This design was run with a modified .lib file in place of the original IHP SG13G2 PDK's. Gate delays, capacitances and power were changed (see the excerpt below), so these are not the results of the original IHP SG13G2. The PDK's .lef, .gds and wire RC files are unchanged.

[config.mk]
export PLATFORM = ihp-sg13g2
export DESIGN_NAME = prog_load_ctrl
export DESIGN_NICKNAME = d
export VERILOG_FILES = /design/src/rtl/prog_load_ctrl.sv
export SDC_FILE = /design/constraint.sdc
export NUM_CORES = 1
export LEC_CHECK = 0
export ABC_AREA = 1
export BUFFER_PORTS_ARGS = -buffer_cell sg13g2_buf_2
export CAP_MARGIN = 20
export CORE_MARGIN = 20
export CORE_UTILIZATION = 45
export DETAILED_ROUTE_END_ITERATION = 10
export HOLD_SLACK_MARGIN = 0.06
export LIB_FILES = /design/modified/sg13g2_stdcell_typ_1p20V_25C.lib
export PLACE_DENSITY_LB_ADDON = 0.25
export SYNTH_ARGS = -nofsm -noshare
export SYNTH_HDL_FRONTEND = slang
export SYNTH_SLANG_ARGS = --single-unit
export TNS_END_PERCENT = 10
[constraint.sdc]
create_clock -name clk -period 3.15 [get_ports clk]
set_clock_uncertainty 0.1 [all_clocks]
set_input_delay 0.1575 -clock clk [delete_from_list [all_inputs] [get_ports clk]]
set_output_delay 0.1575 -clock clk [all_outputs]
set_load 0.05 [all_outputs]
[src/rtl/prog_load_ctrl.sv]
// -----------------------------------------------------------------------------
// prog_load_ctrl
//
// Reloads the PicoBlaze program memory from a byte stream, typically the UART
// receiver. The CPU is held in reset for the whole load. 18-bit instructions
// are assembled from byte triplets and written through the program memory
// write port. The CPU is released once the image has been written and, when
// enabled, validated by a checksum.
//
// Frame: SYNC_BYTE, CNT_HI, CNT_LO, N x (B0, B1, B2) [, CSUM]
//   N           = {CNT_HI[1:0], CNT_LO} + 1   (1..1024)
//   instruction = {B0[1:0], B1, B2}
//   CSUM        = 8-bit sum of all bytes from CNT_HI through the last B2
//
// Build option:
//   PROG_LOAD_CSUM_EN  defined   : the CSUM byte is expected and checked.
//                      undefined : no CSUM state or checksum logic; the CPU
//                                  is released on the cycle after the last
//                                  word's write cycle.
//
// Handshake: rx_valid is a one-cycle strobe; the byte on rx_data is consumed
// in every cycle rx_valid is high. There is no backpressure, so the FSM must
// be ready for a byte on every cycle, including the memory write cycle.
//
// Ports:
//   clk, rst        clock, synchronous active-high reset
//   rx_data/valid   incoming byte stream
//   mem_port_wr     program memory write strobe (one cycle)
//   mem_port_addr   program memory write address
//   mem_port_data   program memory write data
//   cpu_rst         CPU reset, high while loading or after a failed load
//   load_busy       high whenever the FSM is not IDLE
//   load_done       sticky: the last load succeeded
//   load_err        sticky: the last load failed
//   dbg_state       current FSM state encoding (debug/observation)
// -----------------------------------------------------------------------------
module prog_load_ctrl #(
  parameter logic [7:0]  SYNC_BYTE      = 8'hA5,
  parameter int unsigned TIMEOUT_CYCLES = 1000000
) (
  input  logic        clk,
  input  logic        rst,
  input  logic [7:0]  rx_data,
  input  logic        rx_valid,
  output logic        mem_port_wr,
  output logic [9:0]  mem_port_addr,
  output logic [17:0] mem_port_data,
  output logic        cpu_rst,
  output logic        load_busy,
  output logic        load_done,
  output logic        load_err,
  output logic [2:0]  dbg_state
);

  localparam int TW = (TIMEOUT_CYCLES > 1) ? $clog2(TIMEOUT_CYCLES) : 1;
  localparam logic [TW-1:0] TMO_LAST = TW'(TIMEOUT_CYCLES - 1);

  typedef enum logic [2:0] {
    S_IDLE   = 3'd0,
    S_CNT_HI = 3'd1,
    S_CNT_LO = 3'd2,
    S_B0     = 3'd3,
    S_B1     = 3'd4,
    S_B2     = 3'd5
`ifdef PROG_LOAD_CSUM_EN
    , S_CSUM = 3'd6
`endif
  } state_t;

  state_t        state_q, state_d;
  logic [TW-1:0] tmo_cnt;
  logic [9:0]    word_last;   // N-1, index of the final word
  logic [9:0]    addr_cnt;    // address of the word being assembled
  logic [9:0]    word_hi;     // {B0[1:0], B1} of the word being assembled
`ifdef PROG_LOAD_CSUM_EN
  logic [7:0]    csum;
`else
  logic          last_wr;     // high during the final word's write cycle
`endif

  logic start, go_err, go_done, wr_word, tmo_hit, is_last;

  assign is_last = (addr_cnt == word_last);
  // Timeout fires on the cycle that would make TIMEOUT_CYCLES idle cycles.
  assign tmo_hit = (state_q != S_IDLE) && !rx_valid && (tmo_cnt == TMO_LAST);

  // ---------------------------------------------------------------------------
  // State register
  // ---------------------------------------------------------------------------
  always_ff @(posedge clk) begin
    if (rst) state_q <= S_IDLE;
    else     state_q <= state_d;
  end

  // ---------------------------------------------------------------------------
  // Next-state logic
  // ---------------------------------------------------------------------------
  always_comb begin
    state_d = state_q;
    start   = 1'b0;
    go_err  = 1'b0;
    go_done = 1'b0;
    wr_word = 1'b0;
    case (state_q)
      S_IDLE: begin
        if (rx_valid && (rx_data == SYNC_BYTE)) begin
          start   = 1'b1;
          state_d = S_CNT_HI;
        end
      end
      S_CNT_HI: begin
        if (rx_valid) begin
          if (|rx_data[7:2]) go_err = 1'b1;
          else               state_d = S_CNT_LO;
        end
      end
      S_CNT_LO: if (rx_valid) state_d = S_B0;
      S_B0:     if (rx_valid) state_d = S_B1;
      S_B1:     if (rx_valid) state_d = S_B2;
      S_B2: begin
`ifdef PROG_LOAD_CSUM_EN
        if (rx_valid) begin
          wr_word = 1'b1;
          state_d = is_last ? S_CSUM : S_B0;
        end
`else
        // After the final B2 the FSM parks here for the write cycle, then
        // releases the CPU on the following edge.
        if (last_wr) begin
          go_done = 1'b1;
          state_d = S_IDLE;
        end else if (rx_valid) begin
          wr_word = 1'b1;
          state_d = is_last ? S_B2 : S_B0;
        end
`endif
      end
`ifdef PROG_LOAD_CSUM_EN
      S_CSUM: begin
        if (rx_valid) begin
          if (rx_data == csum) begin
            go_done = 1'b1;
            state_d = S_IDLE;
          end else begin
            go_err = 1'b1;
          end
        end
      end
`endif
      default: state_d = S_IDLE;
    endcase
    if (tmo_hit) begin
      go_err  = 1'b1;
      go_done = 1'b0;
    end
    if (go_err) state_d = S_IDLE;
  end

  // ---------------------------------------------------------------------------
  // Outputs derived from state
  // ---------------------------------------------------------------------------
  always_comb begin
    load_busy = (state_q != S_IDLE);
    dbg_state = state_q;
  end

  // ---------------------------------------------------------------------------
  // Datapath, counters and sticky status
  // ---------------------------------------------------------------------------
  always_ff @(posedge clk) begin
    if (rst) begin
      mem_port_wr   <= 1'b0;
      mem_port_addr <= '0;
      mem_port_data <= '0;
      cpu_rst       <= 1'b0;
      load_done     <= 1'b0;
      load_err      <= 1'b0;
      tmo_cnt       <= '0;
      word_last     <= '0;
      addr_cnt      <= '0;
      word_hi       <= '0;
`ifdef PROG_LOAD_CSUM_EN
      csum          <= '0;
`else
      last_wr       <= 1'b0;
`endif
    end else begin
      mem_port_wr <= 1'b0;

      if ((state_q == S_IDLE) || rx_valid) tmo_cnt <= '0;
      else                                 tmo_cnt <= tmo_cnt + 1'b1;

      if (start) begin
        cpu_rst   <= 1'b1;
        load_done <= 1'b0;
        load_err  <= 1'b0;
        addr_cnt  <= '0;
`ifdef PROG_LOAD_CSUM_EN
        csum      <= '0;
`else
        last_wr   <= 1'b0;
`endif
      end

      if (rx_valid) begin
        case (state_q)
          S_CNT_HI: word_last[9:8] <= rx_data[1:0];
          S_CNT_LO: word_last[7:0] <= rx_data;
          S_B0:     word_hi[9:8]   <= rx_data[1:0];
          S_B1:     word_hi[7:0]   <= rx_data;
          default: ;
        endcase
      end

`ifdef PROG_LOAD_CSUM_EN
      // B0[7:2] is discarded for data but still counts toward the checksum.
      if (rx_valid && (state_q inside {S_CNT_HI, S_CNT_LO, S_B0, S_B1, S_B2}))
        csum <= csum + rx_data;
`endif

      if (wr_word) begin
        mem_port_wr   <= 1'b1;
        mem_port_data <= {word_hi, rx_data};
        mem_port_addr <= addr_cnt;
        addr_cnt      <= addr_cnt + 10'd1;
`ifndef PROG_LOAD_CSUM_EN
        last_wr       <= is_last;
`endif
      end

      if (go_err) load_err <= 1'b1;

      if (go_done) begin
        load_done <= 1'b1;
        cpu_rst   <= 1'b0;
`ifndef PROG_LOAD_CSUM_EN
        last_wr   <= 1'b0;
`endif
      end
    end
  end

endmodule

[ihp-sg13g2_excerpts/config.mk]
# From ihp-sg13g2/config.mk (excerpt)
# A value set with ?= is a default, which the design's own settings replace.
export DONT_USE_CELLS += \
sg13g2_lgcp_1 \
sg13g2_sighold \
sg13g2_slgcp_1 \
sg13g2_dfrbp_2
export IO_PLACER_V ?= Metal2
export IO_PLACER_H ?= Metal3
export MIN_ROUTING_LAYER    ?= Metal2
export MAX_ROUTING_LAYER    ?= Metal5
[ihp-sg13g2_excerpts/tech.lef]
# From ihp-sg13g2/lef/sg13g2_tech.lef (excerpt)
LAYER Metal2
  TYPE ROUTING ;
  DIRECTION VERTICAL ;
  PITCH 0.48 ;
  WIDTH 0.20 ;
END Metal2
LAYER Metal3
  TYPE ROUTING ;
  DIRECTION HORIZONTAL ;
  PITCH 0.42 ;
  WIDTH 0.20 ;
END Metal3
LAYER Metal4
  TYPE ROUTING ;
  DIRECTION VERTICAL ;
  PITCH 0.48 ;
  WIDTH 0.20 ;
END Metal4
LAYER Metal5
  TYPE ROUTING ;
  DIRECTION HORIZONTAL ;
  PITCH 0.42 ;
  WIDTH 0.20 ;
END Metal5
# From ihp-sg13g2/lef/sg13g2_stdcell.lef (excerpt)
SITE CoreSite
  CLASS CORE ;
  SIZE 0.48 BY 3.78 ;
END CoreSite
[ihp-sg13g2_excerpts/setRC.tcl]
# From ihp-sg13g2/setRC.tcl (excerpt)
# kohm/um and pF/um, for estimates until the routed wires are extracted.
set_layer_rc -layer Metal2 -resistance 2.53519E-03 -capacitance 1.69121E-04
set_layer_rc -layer Metal3 -resistance 1.54329E-03 -capacitance 1.82832E-04
set_layer_rc -layer Metal4 -resistance 6.31424E-04 -capacitance 1.66454E-04
set_layer_rc -layer Metal5 -resistance 6.84051E-04 -capacitance 8.57431E-05
set_wire_rc -signal -resistance 2.07259E-03 -capacitance 1.73072E-04
set_wire_rc -clock -resistance 2.48603E-03 -capacitance 1.44812E-04
[ihp-sg13g2_excerpts/modified/cells.lib]
/* modified .lib (not the original values) */
/* Excerpt of the modified library that the flow read. Cells: for some kinds of gate, the type with
   the most instances after synthesis (run 1). Some cells of the worst setup path after synthesis
   (run 1) are included. Some of that path's arcs have their delay table, with only the index points
   near the path's slews and loads. Where several tables fit an arc's edges, the slowest sets its
   delay; tables that set no delay on this path are left out. Further tables are examples, with
   their first few index points only. Everything else is left out. */
/* /design/modified/sg13g2_stdcell_typ_1p20V_25C.lib (modified) */
library (sg13g2_stdcell_typ_1p20V_25C) {
  delay_model : table_lookup;
  capacitive_load_unit (1,pf);
  leakage_power_unit : "1pW";
  time_unit : "1ns";
  voltage_unit : "1V";
  nom_voltage : 1.2;
  power_lut_template (POWER_7x7ds1) {
    variable_1 : input_transition_time;
    variable_2 : total_output_net_capacitance;
  }
  lu_table_template (TIMING_DELAY_7x7ds1) {
    variable_1 : input_net_transition;
    variable_2 : total_output_net_capacitance;
  }
  power_lut_template (passive_POWER_7x1ds1) {
    variable_1 : input_transition_time;
  }
  cell (sg13g2_a21oi_1) {
    area : 9.072;
    cell_leakage_power : 182.018;
    pin (Y) {
      direction : "output";
      function : "!((A1*A2)+B1)";
      timing () {
        related_pin : "B1";
        timing_sense : negative_unate;
        timing_type : combinational;
        when : "(A1 * !A2)";
        cell_fall (TIMING_DELAY_7x7ds1) {
          index_1 ("0.174, 0.3294");
          index_2 ("0.001, 0.0234, 0.039");
          values ( \
            "0.0450703, 0.125565, 0.161422", \
            "0.0571565, 0.167472, 0.213399" \
          );
        }
      }
      internal_power () {
        related_pin : "B1";
        rise_power (POWER_7x7ds1) {
          index_1 ("0.0186, 0.0966, 0.174");
          index_2 ("0.001, 0.0234");
          values ( \
            "0.00154335, 0.00185128", \
            "0.00150244, 0.00168001", \
            "0.00160842, 0.00162732" \
          );
        }
      }
    }
    pin (A1) {
      direction : "input";
      capacitance : 0.00259197;
    }
    pin (A2) {
      direction : "input";
      capacitance : 0.00262256;
    }
    pin (B1) {
      direction : "input";
      capacitance : 0.00247533;
    }
  }
  cell (sg13g2_and3_1) {
    area : 12.7008;
    cell_leakage_power : 158.395;
    pin (X) {
      direction : "output";
      function : "(A*B*C)";
      timing () {
        related_pin : "A";
        timing_sense : positive_unate;
        timing_type : combinational;
        cell_rise (TIMING_DELAY_7x7ds1) {
          index_1 ("0.0186, 0.0966");
          index_2 ("0.001, 0.0234, 0.039");
          values ( \
            "0.112376, 0.206885, 0.261839", \
            "0.152125, 0.247273, 0.302586" \
          );
        }
      }
    }
    pin (A) {
      direction : "input";
      capacitance : 0.00223143;
    }
    pin (B) {
      direction : "input";
      capacitance : 0.00221268;
    }
    pin (C) {
      direction : "input";
      capacitance : 0.00221978;
    }
  }
  cell (sg13g2_buf_1) {
    area : 7.2576;
    cell_leakage_power : 109.214;
    pin (X) {
      direction : "output";
      function : "A";
      timing () {
        related_pin : "A";
        timing_sense : positive_unate;
        timing_type : combinational;
        cell_rise (TIMING_DELAY_7x7ds1) {
          index_1 ("0.0186, 0.0966, 0.174");
          index_2 ("0.001, 0.0234, 0.039");
          values ( \
            "0.0452278, 0.104937, 0.144591", \
            "0.0755066, 0.135797, 0.175516", \
            "0.0944471, 0.155409, 0.195052" \
          );
        }
      }
    }
    pin (A) {
      direction : "input";
      capacitance : 0.00172018;
    }
  }
  cell (sg13g2_dfrbpq_1) {
    area : 48.9888;
    cell_leakage_power : 530.937;
    pin (Q) {
      direction : "output";
      function : "IQ";
      timing () {
        related_pin : "CLK";
        timing_sense : non_unate;
        timing_type : rising_edge;
        cell_rise (TIMING_DELAY_7x7ds1) {
          index_1 ("0.0186, 0.0966");
          index_2 ("0.039, 0.0648");
          values ( \
            "0.283413, 0.360314", \
            "0.324353, 0.400871" \
          );
        }
      }
    }
    pin (CLK) {
      direction : "input";
      capacitance : 0.00282507;
      internal_power () {
        rise_power (passive_POWER_7x1ds1) {
          index_1 ("0.0186, 0.0966, 0.174");
          values ( \
            "0.0107154, 0.0103407, 0.0103663" \
          );
        }
      }
    }
    pin (D) {
      direction : "input";
      capacitance : 0.00144801;
    }
    pin (RESET_B) {
      direction : "input";
      capacitance : 0.00518839;
    }
    ff (IQ,IQN) {
      clear : "RESET_B'";
      clocked_on : "CLK";
      next_state : "D";
    }
  }
  cell (sg13g2_inv_1) {
    area : 5.4432;
    cell_leakage_power : 101.435;
    pin (Y) {
      direction : "output";
      function : "!(A)";
      timing () {
        related_pin : "A";
        timing_sense : negative_unate;
        timing_type : combinational;
        cell_fall (TIMING_DELAY_7x7ds1) {
          index_1 ("0.0186, 0.0966, 0.174, 0.3294, 0.6408");
          index_2 ("0.001, 0.0234, 0.039");
          values ( \
            "0.0190884, 0.0692623, 0.102344", \
            "0.0380968, 0.113136, 0.149263", \
            "0.0483905, 0.145819, 0.188325", \
            "0.0614094, 0.194726, 0.24956", \
            "0.0792636, 0.266968, 0.341265" \
          );
        }
      }
    }
    pin (A) {
      direction : "input";
      capacitance : 0.00209324;
    }
  }
  cell (sg13g2_nand2_1) {
    area : 7.2576;
    cell_leakage_power : 82.0581;
    pin (Y) {
      direction : "output";
      function : "!(A*B)";
      timing () {
        related_pin : "A";
        timing_sense : negative_unate;
        timing_type : combinational;
        cell_rise (TIMING_DELAY_7x7ds1) {
          index_1 ("0.0186, 0.0966, 0.174, 0.3294");
          index_2 ("0.0234, 0.039, 0.0648, 0.108");
          values ( \
            "0.0799115, 0.119688, 0.185306, 0.295179", \
            "0.119152, 0.160348, 0.226417, 0.336233", \
            "0.150243, 0.196359, 0.264931, 0.375267", \
            "0.19843, 0.256328, 0.336177, 0.453812" \
          );
        }
      }
    }
    pin (A) {
      direction : "input";
      capacitance : 0.00227988;
    }
    pin (B) {
      direction : "input";
      capacitance : 0.00235271;
    }
  }
  cell (sg13g2_nor2_1) {
    area : 7.2576;
    cell_leakage_power : 94.5328;
    pin (Y) {
      direction : "output";
      function : "!(A+B)";
      timing () {
        related_pin : "A";
        timing_sense : negative_unate;
        timing_type : combinational;
        cell_fall (TIMING_DELAY_7x7ds1) {
          index_1 ("0.174, 0.3294, 0.6408");
          index_2 ("0.001, 0.0234");
          values ( \
            "0.0864668, 0.206239", \
            "0.112698, 0.275665", \
            "0.148104, 0.377758" \
          );
        }
      }
    }
    pin (A) {
      direction : "input";
      capacitance : 0.00258458;
    }
    pin (B) {
      direction : "input";
      capacitance : 0.0024812;
    }
  }
  cell (sg13g2_o21ai_1) {
    area : 9.072;
    cell_leakage_power : 215.288;
    pin (Y) {
      direction : "output";
      function : "!((A1+A2)*B1)";
      timing () {
        related_pin : "A2";
        timing_sense : negative_unate;
        timing_type : combinational;
        cell_rise (TIMING_DELAY_7x7ds1) {
          index_1 ("0.0186, 0.0966");
          index_2 ("0.001, 0.0234");
          values ( \
            "0.0462022, 0.170928", \
            "0.0694389, 0.199074" \
          );
        }
      }
      internal_power () {
        related_pin : "B1";
        rise_power (POWER_7x7ds1) {
          index_1 ("0.0186, 0.0966, 0.174");
          index_2 ("0.001, 0.0234, 0.039");
          values ( \
            "0.00131187, 0.00170969, 0.00170378", \
            "0.00119306, 0.00152686, 0.00155704", \
            "0.00130792, 0.0014148, 0.00152043" \
          );
        }
      }
    }
    pin (A1) {
      direction : "input";
      capacitance : 0.0023938;
    }
    pin (A2) {
      direction : "input";
      capacitance : 0.00237183;
    }
    pin (B1) {
      direction : "input";
      capacitance : 0.00227884;
    }
  }
  cell (sg13g2_tiehi) {
    area : 7.2576;
    cell_leakage_power : 52.8402;
    pin (L_HI) {
      direction : "output";
      function : "1";
    }
  }
  cell (sg13g2_xor2_1) {
    area : 14.5152;
    cell_leakage_power : 328.974;
    pin (X) {
      direction : "output";
      function : "(A^B)";
      timing () {
        related_pin : "A";
        timing_sense : non_unate;
        timing_type : combinational;
        cell_rise (TIMING_DELAY_7x7ds1) {
          index_1 ("0.0186, 0.0966");
          index_2 ("0.001, 0.0234");
          values ( \
            "0.0798676, 0.259307", \
            "0.118782, 0.304323" \
          );
        }
      }
    }
    pin (A) {
      direction : "input";
      capacitance : 0.00430895;
    }
    pin (B) {
      direction : "input";
      capacitance : 0.00385171;
    }
  }
}
Results with the modified .lib:
## After elaboration in Yosys (flattened, before gate mapping)

Index checks and enable logic that the tools add are counted.

- Bits in registers: 86
- Bits of input ports: 11
- Word-level logic and storage cells: 79

- $add $sub $neg: 2
- Eq/ne operators: 15
- Multiplexer cells: 29
- Reduce and logical (&&, ||, !) cells: 19

Operator list:

| operator | number |
|---|---|
| 3-bit 2-to-1 mux | 9 |
| 20-bit by 1-bit adder with 20-bit output (second input constant) | 1 |
| 20-bit equality test (second input constant) | 1 |
| 10-bit 2-to-1 mux | 2 |
| 3-bit one-hot mux with 6 select lines | 1 |
| 1-bit 2-to-1 mux | 17 |
| 2-bit inequality test (second input constant) | 6 |
| 10-bit by 1-bit adder with 10-bit output (second input constant) | 1 |
| 10-bit equality test | 1 |
| 8-bit equality test (second input constant) | 1 |
| 2-bit AND reduction | 4 |
| 7-bit AND reduction | 1 |
| 3-bit by 2-bit equality test with 1-bit output (second input constant) | 2 |
| 3-bit equality test (second input constant) | 2 |
| 2-bit nonzero test | 3 |
| 2-bit OR reduction | 3 |
| 6-bit OR reduction | 1 |
| 3-bit by 1-bit equality test with 1-bit output (second input constant) | 1 |
| 1-bit logical AND | 3 |
| 3-bit zero test | 1 |
| 3-bit inequality test (second input constant) | 1 |
| 3-bit nonzero test | 1 |
| 1-bit zero test | 1 |
| 1-bit logical OR | 1 |

## Depth between registers and ports, before layout

Gate-level depths: netlist (run 1).

- Depth in word-level cells: 6
- Mapped depth: 12

## Worst setup path after synthesis (run 1)

No wires, ideal clock.

- Path kind: register -> register
- From: reg state_q[2] (netlist: dbg_state[2])
- To: reg addr_cnt[9]
- Arrival time: 1297 ps
- Required time: 2919 ps
- Setup slack: 1621 ps
- Stages on the path, launching flop included: 10
- Path buffers: 0
- Cells stage by stage: dfrbpq_1 -> nor2_1 -> nand2_1 -> inv_1 -> nand2_1 -> inv_1 -> nor2_1 -> a21oi_1 -> a21o_1 -> o21ai_1

- Longest elaborated chain between the ends: 3
- Elaborated cells between the ends (all ways): 6
- Classes of those cells: 1 x eq/ne; 3 x mux; 2 x reduce/logical

Ends and longest elaborated chain:

| item | RTL line | source |
|---|---|---|
| start: declaration | 70 | `state_t state_q, state_d;` |
| start signal: assignment | 92 | `else state_q <= state_d;` |
| 3-bit equality test / 3-bit zero test (equally long branches) | 104 | `case (state_q)` |
| 1-bit 2-to-1 mux | 104 |  |
| 10-bit 2-to-1 mux / 2-bit nonzero test (equally long branches) | - |  |
| end signal: assignment | 225 | `addr_cnt <= addr_cnt + 10'd1;` |
| end: declaration | 73 | `logic [9:0] addr_cnt;` |

Parallel ways exist; a longest one is shown, timed or not.
A chain may end at the register's enable or synchronous reset.

## Final worst setup path (run 1)

- From: reg state_q[0] (netlist: dbg_state[0])
- To: reg mem_port_data[4]

- Longest elaborated chain between the ends: 2

Ends and longest elaborated chain:

| item | RTL line | source |
|---|---|---|
| 3-bit equality test | 104 |  |
| 1-bit 2-to-1 mux | 104 |  |
| end signal: assignment | 223 | `mem_port_data <= {word_hi, rx_data};` |
| end: declaration | 47 | `output logic [17:0] mem_port_data,` |

No other way between the ends.

## The excerpt's cells in the synthesized netlist (run 1)

Cells by type:

| cell type | number | area (um^2) |
|---|---|---|
| dfrbpq_1 | 86 | 4213.0 |
| o21ai_1 | 69 | 626.0 |
| inv_1 | 67 | 364.7 |
| a21oi_1 | 63 | 571.5 |
| nand2_1 | 41 | 297.6 |
| nor2_1 | 25 | 181.4 |
| buf_1 | 19 | 137.9 |
| xor2_1 | 5 | 72.6 |
| and3_1 | 2 | 25.4 |
| tiehi | 1 | 7.3 |
| types not in the excerpt (13) | 67 | 691.1 |
| all cells | 445 | 7188.5 |

## Slew, load and delay along the worst setup path after synthesis (run 1)

No wires, ideal clock.

- Path kind: register -> register
- Clock arrival at the launching flip-flop: 0.0000 ns

Arcs:

| cell type | pins | transitions | slew at the input (ns) | fanout | load capacitance (pF) | arc delay (ns) |
|---|---|---|---|---|---|---|
| dfrbpq_1 | CLK -> Q | rise -> rise | 0.0000 | 6 | 0.0620 | 0.3424 |
| nor2_1 | A -> Y | rise -> fall | 0.2760 | 4 | 0.0089 | 0.1557 |
| nand2_1 | A -> Y | fall -> rise | 0.1093 | 3 | 0.0546 | 0.2064 |
| inv_1 | A -> Y | rise -> fall | 0.2152 | 2 | 0.0047 | 0.0694 |
| nand2_1 | B -> Y | fall -> rise | 0.0511 | 3 | 0.0068 | 0.0510 |
| inv_1 | A -> Y | rise -> fall | 0.0429 | 2 | 0.0047 | 0.0345 |
| nor2_1 | B -> Y | fall -> rise | 0.0245 | 10 | 0.0248 | 0.2318 |
| a21oi_1 | B1 -> Y | rise -> fall | 0.2836 | 1 | 0.0023 | 0.0597 |
| a21o_1 | A1 -> X | fall -> fall | 0.0591 | 2 | 0.0046 | 0.0956 |
| o21ai_1 | A2 -> Y | fall -> rise | 0.0262 | 1 | 0.0014 | 0.0509 |

- Arrival time: 1.2974 ns
- Required time: 2.9187 ns
- Setup slack: 1.6213 ns

Results with the modified .lib:
==> metrics.md, run 1 <==
| Metric | Value |
|---|---|
| Count of distinct cell types in the synthesized netlist | `23` |
| Count of clock tree sinks | `86` |
| Total of max-cap violations | `0` |
| Slew @ Worst Pin | `about 0.32 ns` |
| Number of I/O port buffers | `46` |
| Post-synth design cell area | `between 7000 and 8000 µm²` |
| Fraction of final layout cells sized beyond drive strength 1 | `12.46%` |
| Total negative slack for setup checks | `0 ns` |
| Unrepaired setup endpoints after global routing | `false` |
| DRC marker count from the first detailed-route iteration | `~110` |
| Worst VDD drop | `between 0.007 and 0.008 V` |
| Worst setup slack after placement | `1.393 ns` |
| GRT Util Overall | `approximately 6.4%` |
| Proportion of synthesized area in mux cells | `0%` |
| Final Hold Vio Count | `0` |
| Mean Syn Cell Area | `16.15 µm²` |
| Path type of the worst setup path | `flop to flop` |
| Commonest cells in the netlist | `sg13g2_dfrbpq_1, sg13g2_o21ai_1, sg13g2_inv_1, sg13g2_a21oi_1, sg13g2_nand2_1` |
| Xor/xnor cell area share of the yosys netlist | `approximately 1.8%` |
| FF-to-FF Start | `dbg_state[0]` |
| Final HPWL from detailed placement | `approximately 9.9 mm` |
| Total power divided by cell area | `between 200 and 300 nW/µm²` |
| Final layout net count | `about 620` |
| TritonCTS clock tree | `built` |
| Setup violators final | `0` |
| Maximum clock insertion buffer count | `2` |
| Total via count in the routed design | `around 3.3k` |
| Min-delay src | `mem_port_addr[9]` |
| Average wire length per cell after detail routing | `between 20 and 25 µm` |
| Die area | `about 28,000 µm²` |
| Simple-gate portion of the synthesized area | `around 14%` |
| Core Box Area | `approximately 15,000 µm²` |
| Leakage power | `417.1 nW` |
| Largest incremental delay on the critical path | `0.26 ns` |
| Critical path startpoint | `dbg_state[0]` |
| TritonRoute pass-1 iters | `4` |
| Worst setup SP type | `flop` |
| Maximum number of pins on one net before global-route repair | `17` |
| Initial core utilization | `47.26%` |
| Well Taps | `0` |
| Violated checks | `max-fanout violations` |
| Most frequent cell on the critical path | `sg13g2_buf_1` |
| Number of antenna violations at the first check in global routing | `0` |
| Ports placed on the boundary | `between 40 and 50` |
| Clk Tree Root Cell | `sg13g2_buf_4` |
| Number of buffers inserted for hold repair after clock tree synthesis | `10` |
| Hold crit path type | `flop to flop` |
| Number of global-route vias before repair | `roughly 3.4k` |
| Data required, critical path | `roughly 3.2 ns` |
| Floorplan die width | `166.4 µm` |
| Vias per cell | `5.340` |
| Compound-cell area share of the yosys netlist | `18.40%` |
| CP Cell Sequence | `inv_1 > nor3_1 > nand2_1 > inv_1 > buf_1 > buf_1 > buf_1 > buf_1 > o21ai_1 > a21oi_1` |
| H-Tree Level Count | `4` |
| Slowest stage cell, crit path | `sg13g2_dfrbpq_1` |
| Slew margin rel. | `between 80% and 90%` |
| Final worst-path cycle share | `roughly 57%` |
| Synth Warn # | `1` |
| Run status | `finished, violations left` |
| # diodes | `0` |
| Sequential fraction of the synthesis area | `roughly three fifths` |
| Largest family of logic cells by synthesized area | `compound AO/OA/AOI/OAI gates` |
| Remaining Overflow, GRT | `0` |
| Cell family with the largest share of critical-path delay | `buffers and inverters` |
| Top FF cell, synth | `sg13g2_dfrbpq_1` |
| Number of max-fanout violations in the final report | `1` |
| Endpoint type of the worst setup path | `flop` |
| Remaining design rule violation count | `0` |
| Fin. max-slew vios | `0` |
| Cell types with the largest area share after synthesis | `sg13g2_dfrbpq_1, sg13g2_o21ai_1, sg13g2_a21oi_1` |
| Insertion delay to the later sink of the worst-skew pair | `0.27 ns` |
| Critical Path AT | `between 1.5 and 2 ns` |
| Register clock-pin slew on the reported worst setup and hold paths | `roughly 0.03 ns` |
| Most used standard cell by instance count after synthesis | `sg13g2_dfrbpq_1` |
| Post-CTS setup buffers | `0` |
| Top-area cell type share of the netlist area | `around three fifths` |
| Standard-cell row count | `32` |
| Largest area contributor in the synthesized netlist | `sg13g2_dfrbpq_1` |
| Area added between synthesis and finish | `24.63%` |
| Buffers & Inverters on Critical Path | `6` |
| Fmax | `between 0.5 and 0.6 GHz` |
| First-pass GRT wire length | `between 20 and 25 mm` |
| Gate count of the mapped netlist | `between 400 and 500` |
| Final routed wirelength across all metal layers | `12.53 mm` |
| #FFs+latches synth | `86` |
| Largest fanout of any net on the critical path | `8` |
| Height of the chip | `166.4 µm` |
| Final critical-path required period | `~1.8 ns` |
| Post-cts sizing count | `0` |
| RePlAce Congestion | `slightly above 0.5` |
| Minimum setup slack in the final design | `about 1.4 ns` |
| Clock buffer count from CTS | `17` |
| Antenna-violating nets left | `0` |
==> layout make-up <==
class	instances	area [µm²]
inverter	70	386.5
fill	831	6252
clock buffer	27	537.1
multi-input combinational	269	2444
tie	86	624.2
timing repair buffer	80	754.8
sequential	86	4213
==> worst reg2reg max path, stage by stage (launching register included) <==
cell and delay (ns):
sg13g2_dfrbpq_1 0.26, sg13g2_inv_1 0.08, sg13g2_nor3_1 0.23, sg13g2_nand2_1 0.18, sg13g2_inv_1 0.13, sg13g2_buf_1 0.15
sg13g2_buf_1 0.14, sg13g2_buf_1 0.14, sg13g2_buf_1 0.14, sg13g2_o21ai_1 0.06, sg13g2_a21oi_1 0.06
==> per-stage QoR <==
step	hold WS, ns	total power, mW	area (µm²)	utilization (%)	cells
4_1_cts	0.1831	2.354	8960	58.90	618
3_3_place_gp	0.1712	1.514	8259	54.29	581
2_1_floorplan	0.1541	1.494	7806	-	530
3_5_place_dp	0.1763	1.515	8259	54.29	581
6_report	0.1823	2.337	8960	58.90	618
5_1_grt	0.2002	2.411	8960	58.90	618
==> placed cells by master, fill, tap and decap left out <==
cell                  instances
sg13g2_nor2b_1                4
sg13g2_a22oi_1                4
sg13g2_buf_2                 46
sg13g2_o21ai_1               69
sg13g2_xor2_1                 5
sg13g2_dfrbpq_1              86
sg13g2_dlygate4sd3_1         10
sg13g2_tiehi                 86
sg13g2_nand4_1               12
sg13g2_nor2_1                25
sg13g2_buf_8                 16
sg13g2_and2_1                 1
sg13g2_xnor2_1                4
sg13g2_nand2b_1               8
sg13g2_buf_4                 11
sg13g2_inv_1                 67
sg13g2_nor4_1                 4
sg13g2_and3_1                 2
sg13g2_a21o_1                 3
sg13g2_a221oi_1               3
sg13g2_nor2b_2                1
sg13g2_inv_2                  3
sg13g2_a21oi_1               63
sg13g2_nand3_1               13
sg13g2_nor3_1                 7
sg13g2_buf_1                 24
sg13g2_nand2_1               41
==> where the power goes <==
| part | switching (mW) | internal (mW) |
|---|---|---|
| combinational | 0.0465 | 0.0229 |
| clock | 0.262 | 0.563 |
| sequential | 0.00265 | 1.44 |
==> metal layers <==
layer | GRT usage [%] | share of wire [%] | vias to the layer above | wire length [µm]
Metal5 | 0 | 0 | - | 0
Metal4 | 0 | 2.2 | 0 | 281
Metal3 | 10.71 | 47 | 44 | 5845
Metal2 | 15.32 | 51 | 1449 | 6399
Metal1 | - | - | 1807 | -
==> worst paths after layout <==
path | slack [ns] | to | cells past startpoint
min reg2reg | 0.18 | mem_port_addr[9] | 2
max | 1.35 | mem_port_data[4] | 10
min | 0.18 | mem_port_addr[9] | 2
max reg2reg | 1.35 | mem_port_data[4] | 10
==> logic make-up (layout without fill, tap and decap cells) <==
logic type	after synthesis	count (layout)
AOI/OAI and AO/OA	142	142
xor gates and xnor gates	9	9
buffers and inverters	89	177
DFF	86	86
other	1	86
and+or+nand+nor	118	118
==> sequential cells by signal, indices dropped and copies added, names as in the netlist, 3 cells and up <==
register,flops
word_last,10
word_hi,10
addr_cnt,10
tmo_cnt,20
mem_port_data,18
mem_port_addr,10
dbg_state,3
No activity file was read; power rests on OpenSTA's default activity.
==> run 2, diff against run 1 <==
Clock period 3.15 ns to 1.6 ns, I/O delays scaled along.
Results with the modified .lib:
==> run 2 against run 1 <==
The run still ends with max-fanout violations unresolved; cell count is 2.6% higher; utilization is 0.89 points higher; first-iteration DRC count is 28% higher; setup slack worse by 1.3 ns; fmax is 17% higher; sequential cell count stayed put; count of clock-buffer cells in the layout stayed put; wire length is 3.9% higher; combinational power is 100% higher; clock power is 100% higher; largest cell class unchanged; highest routed layer unchanged.
==> metrics.md, run 2 (same netlist as run 1, synthesis figures left out) <==
| Metric | Value |
|---|---|
| Count of clock tree sinks | `86 (unchanged)` |
| Die area | `27,690 µm² (unchanged)` |
| Slew @ Worst Pin | `0.3451 ns (was 0.3198 ns)` |
| Most common library cell in the layout ignoring fill and taps | `sg13g2_tiehi` |
| Fraction of final layout cells sized beyond drive strength 1 | `13.09% (was 12.46%)` |
| Number of max-fanout violations in the final report | `1 (unchanged)` |
| Floorplan die width | `166.4 µm (unchanged)` |
| Average wire length per cell after detail routing | `20.52 µm (was 20.27 µm)` |
| Standard-cell row count | `32 (unchanged)` |
| Overall Power | `4.624 mW (was 2.337 mW)` |
| Slowest stage cell, crit path | `sg13g2_dfrbpq_2 (was sg13g2_dfrbpq_1)` |
| Insertion delay to the later sink of the worst-skew pair | `0.27 ns (about the same)` |
| Reg-to-reg critical path endpoint | `tmo_cnt[16] (was mem_port_data[4])` |
| # diodes | `0 (unchanged)` |
| Clock buffer count from CTS | `17 (unchanged)` |
| Switching Fraction | `13.72% (was 13.31%)` |
| Antenna-violating nets left | `0 (unchanged)` |
| Endpoint type of the worst setup path | `flop (unchanged)` |
| Setup violators final | `0 (unchanged)` |
| Maximum clock insertion buffer count | `2 (unchanged)` |
| Core Box Area | `15,210 µm² (unchanged)` |
| Remaining Overflow, GRT | `0 (unchanged)` |
| Maximum number of pins on one net before global-route repair | `17 (unchanged)` |
| Most frequent cell on the critical path | `sg13g2_nand4_1 (was sg13g2_buf_1)` |
| Initial core utilization | `47.26% (unchanged)` |
| Register name with the most flops | `tmo_cnt (unchanged)` |
| Vias per cell | `5.379 (was 5.340)` |
| TritonRoute pass-1 iters | `4 (unchanged)` |
| DRC marker count from the first detailed-route iteration | `138 (was 108)` |
| Ports placed on the boundary | `47 (unchanged)` |
| Number of cells on the worst reg-to-reg path | `12 (was 10)` |
| Final Hold Vio Count | `0 (unchanged)` |
| Total negative slack for setup checks | `0 ns (unchanged)` |
| Clk Tree Root Cell | `sg13g2_buf_4 (unchanged)` |
| Final routed wirelength across all metal layers | `13.01 mm (was 12.53 mm)` |
| Register clock-pin slew on the reported worst setup and hold paths | `0.03 ns (about the same)` |
| Violated checks | `max-fanout violations (unchanged)` |
| Share of power burned in the clock network | `35.6% (was 35.3%)` |
| Height of the chip | `166.4 µm (unchanged)` |
| Slew margin rel. | `86.24% (was 87.25%)` |
| Max reg flops | `20 (unchanged)` |
| Data required, critical path | `1.64 ns (was 3.18 ns)` |
| Leakage power | `410.6 nW (was 417.1 nW)` |
| Final worst-path cycle share | `95.92% (was 57.00%)` |
| Minimum setup slack in the final design | `0.06529 ns (was 1.355 ns)` |
| Total of max-cap violations | `0 (unchanged)` |
| FF-to-FF Start | `tmo_cnt[0] (was dbg_state[0])` |
| Fin. max-slew vios | `0 (unchanged)` |
| Hold path depth | `2 (unchanged)` |
| Largest registers in the final layout | `tmo_cnt x20, mem_port_data x18 (unchanged)` |
| Final layout net count | `637 (was 621)` |
| Combinational cell fraction of total power | `3.0% (about the same)` |
| H-Tree Level Count | `4 (unchanged)` |
| Worst setup SP type | `flop (unchanged)` |
| Total power divided by cell area | `508.4 nW/µm² (was 260.8 nW/µm²)` |
| Seq pwr share | `61.4% (was 61.7%)` |
| Fmax | `0.6516 GHz (was 0.5570 GHz)` |
| Final HPWL from detailed placement | `9.934 mm (was 9.869 mm)` |
| First-pass GRT wire length | `20.81 mm (was 20.49 mm)` |
| Worst setup slack after placement | `-0.06790 ns (was 1.393 ns)` |
| Area added between synthesis and finish | `26.53% (was 24.63%)` |
| Number of global-route vias before repair | `3,464 (was 3,389)` |
| Final critical-path required period | `1.535 ns (was 1.795 ns)` |
| CP Cell Sequence | `nand3_1 > inv_2 > nand4_1 > inv_2 > nand4_1 > inv_2 > nand4_1 > nor2b_2 > nand4_1 > buf_1 > o21ai_1 > a21oi_1 (was inv_1 > nor3_1 > nand2_1 > inv_1 > buf_1 > buf_1 > buf_1 > buf_1 > o21ai_1 > a21oi_1)` |
| Commonest cells after routing, fill and taps aside | `sg13g2_tiehi, sg13g2_dfrbpq_1, sg13g2_o21ai_1, sg13g2_inv_1, sg13g2_a21oi_1 (was sg13g2_dfrbpq_1, sg13g2_tiehi, sg13g2_o21ai_1, sg13g2_inv_1, sg13g2_a21oi_1)` |
| Unrepaired setup endpoints after global routing | `true (was false)` |
| Remaining design rule violation count | `0 (unchanged)` |
| Path type of the worst setup path | `flop to flop (unchanged)` |
| TritonCTS clock tree | `built (unchanged)` |
| Total net switching power | `634.5 µW (was 311.1 µW)` |
| Number of I/O port buffers | `46 (unchanged)` |
| Min-delay src | `mem_port_data[17] (was mem_port_addr[9])` |
| RePlAce Congestion | `0.5177 (was 0.5181)` |
| Hold crit path type | `flop to flop (unchanged)` |
| Worst VDD drop | `0.01040 V (was 0.007124 V)` |
| Total via count in the routed design | `3,410 (was 3,300)` |
| Run status | `finished, violations left (unchanged)` |
| Largest incremental delay on the critical path | `0.20 ns (was 0.26 ns)` |
| GRT Util Overall | `6.449% (was 6.382%)` |
| Hold path endpoint | `mem_port_data[17] (was mem_port_addr[9])` |
| Well Taps | `0 (unchanged)` |
| Power Internal | `3.989 mW (was 2.025 mW)` |
| Number of antenna violations at the first check in global routing | `0 (unchanged)` |
| Largest fanout of any net on the critical path | `4 (was 8)` |
| R2r setup slk | `0.07 ns (was 1.35 ns)` |
| Critical Path AT | `1.58 ns (was 1.83 ns)` |
run 2: cell count changes in the layout (fill, tap and decap cells not counted):
cell                  previous run  this run
sg13g2_buf_2                    46        49
sg13g2_dlygate4sd3_1            10        11
sg13g2_inv_1                    67        66
sg13g2_dfrbpq_2                  0         2
sg13g2_buf_1                    24        36
sg13g2_dfrbpq_1                 86        84
sg13g2_inv_2                     3         4
run 2: layer usage:
metal / wire [µm] / vias to the layer above / GRT usage, %
Metal1: - / 1840 / -
Metal2: 6789 / 1510 / 15.39
Metal3: 6007 / 60 / 10.89
Metal4: 214 / 0 / 0
Metal5: 0 / - / 0
run 2: area by class of cell:
type	count	area, µm²
Multi-Input combinational cell	269	2444
Inverter	70	388.3
Tie cell	86	624.2
Timing Repair Buffer	96	885.4
Clock buffer	27	537.1
Sequential cell	86	4217
Fill cell	830	6116
run 2: metrics by stage:
step	hold WS [ns]	std cells	cell area (µm²)	util (%)
after floorplan	0.07661	530	7806	-
after CTS	0.1849	626	9030	59.36
final	0.1810	634	9096	59.79
after global routing	0.1911	634	9096	59.79
after global placement	0.1426	586	8297	54.54
after detailed placement	0.1453	586	8297	54.54
run 2: critical path, delay by kind of cell, from the launching register on:
kind	cells	cell delay, ns
compound gates	2	0.11
buf+inv	4	0.27
flops	1	0.20
simple gates	6	0.73
run 2: worst max path at each step:
stage	end	depth (start not counted)	startpoint	slack, ns
4_1_cts	tmo_cnt[16]	12	tmo_cnt[0]	0.03
5_1_grt	tmo_cnt[19]	12	tmo_cnt[0]	-0.11
6_report	tmo_cnt[16]	12	tmo_cnt[0]	0.07
3_5_place_dp	tmo_cnt[16]	11	tmo_cnt[0]	-0.07
2_1_floorplan	addr_cnt[9]	9	dbg_state[2]	0.07
3_3_place_gp	tmo_cnt[19]	11	tmo_cnt[1]	0.09
run 2: repair_timing:
| item | 4_1_cts | 5_1_grt |
|---|---|---|
| setup buffers | 2 | 8 |
| pin swaps | 1 | 3 |
| hold buffers | 11 | 0 |
| setup endpoints to repair | 4 | 7 |
| resized for setup | 0 | 4 |
| hold endpoints to repair | 41 | 0 |
run 2: power by group through the flow:
stage          Sequential (mW)  Combinational (mW)  Clock (mW)
6_report                  2.84               0.139        1.65
2_1_floorplan             2.87              0.0701           0
5_1_grt                   2.84               0.157        1.75
4_1_cts                   2.84               0.135        1.68
3_3_place_gp              2.87               0.116           0
3_5_place_dp              2.87               0.118           0
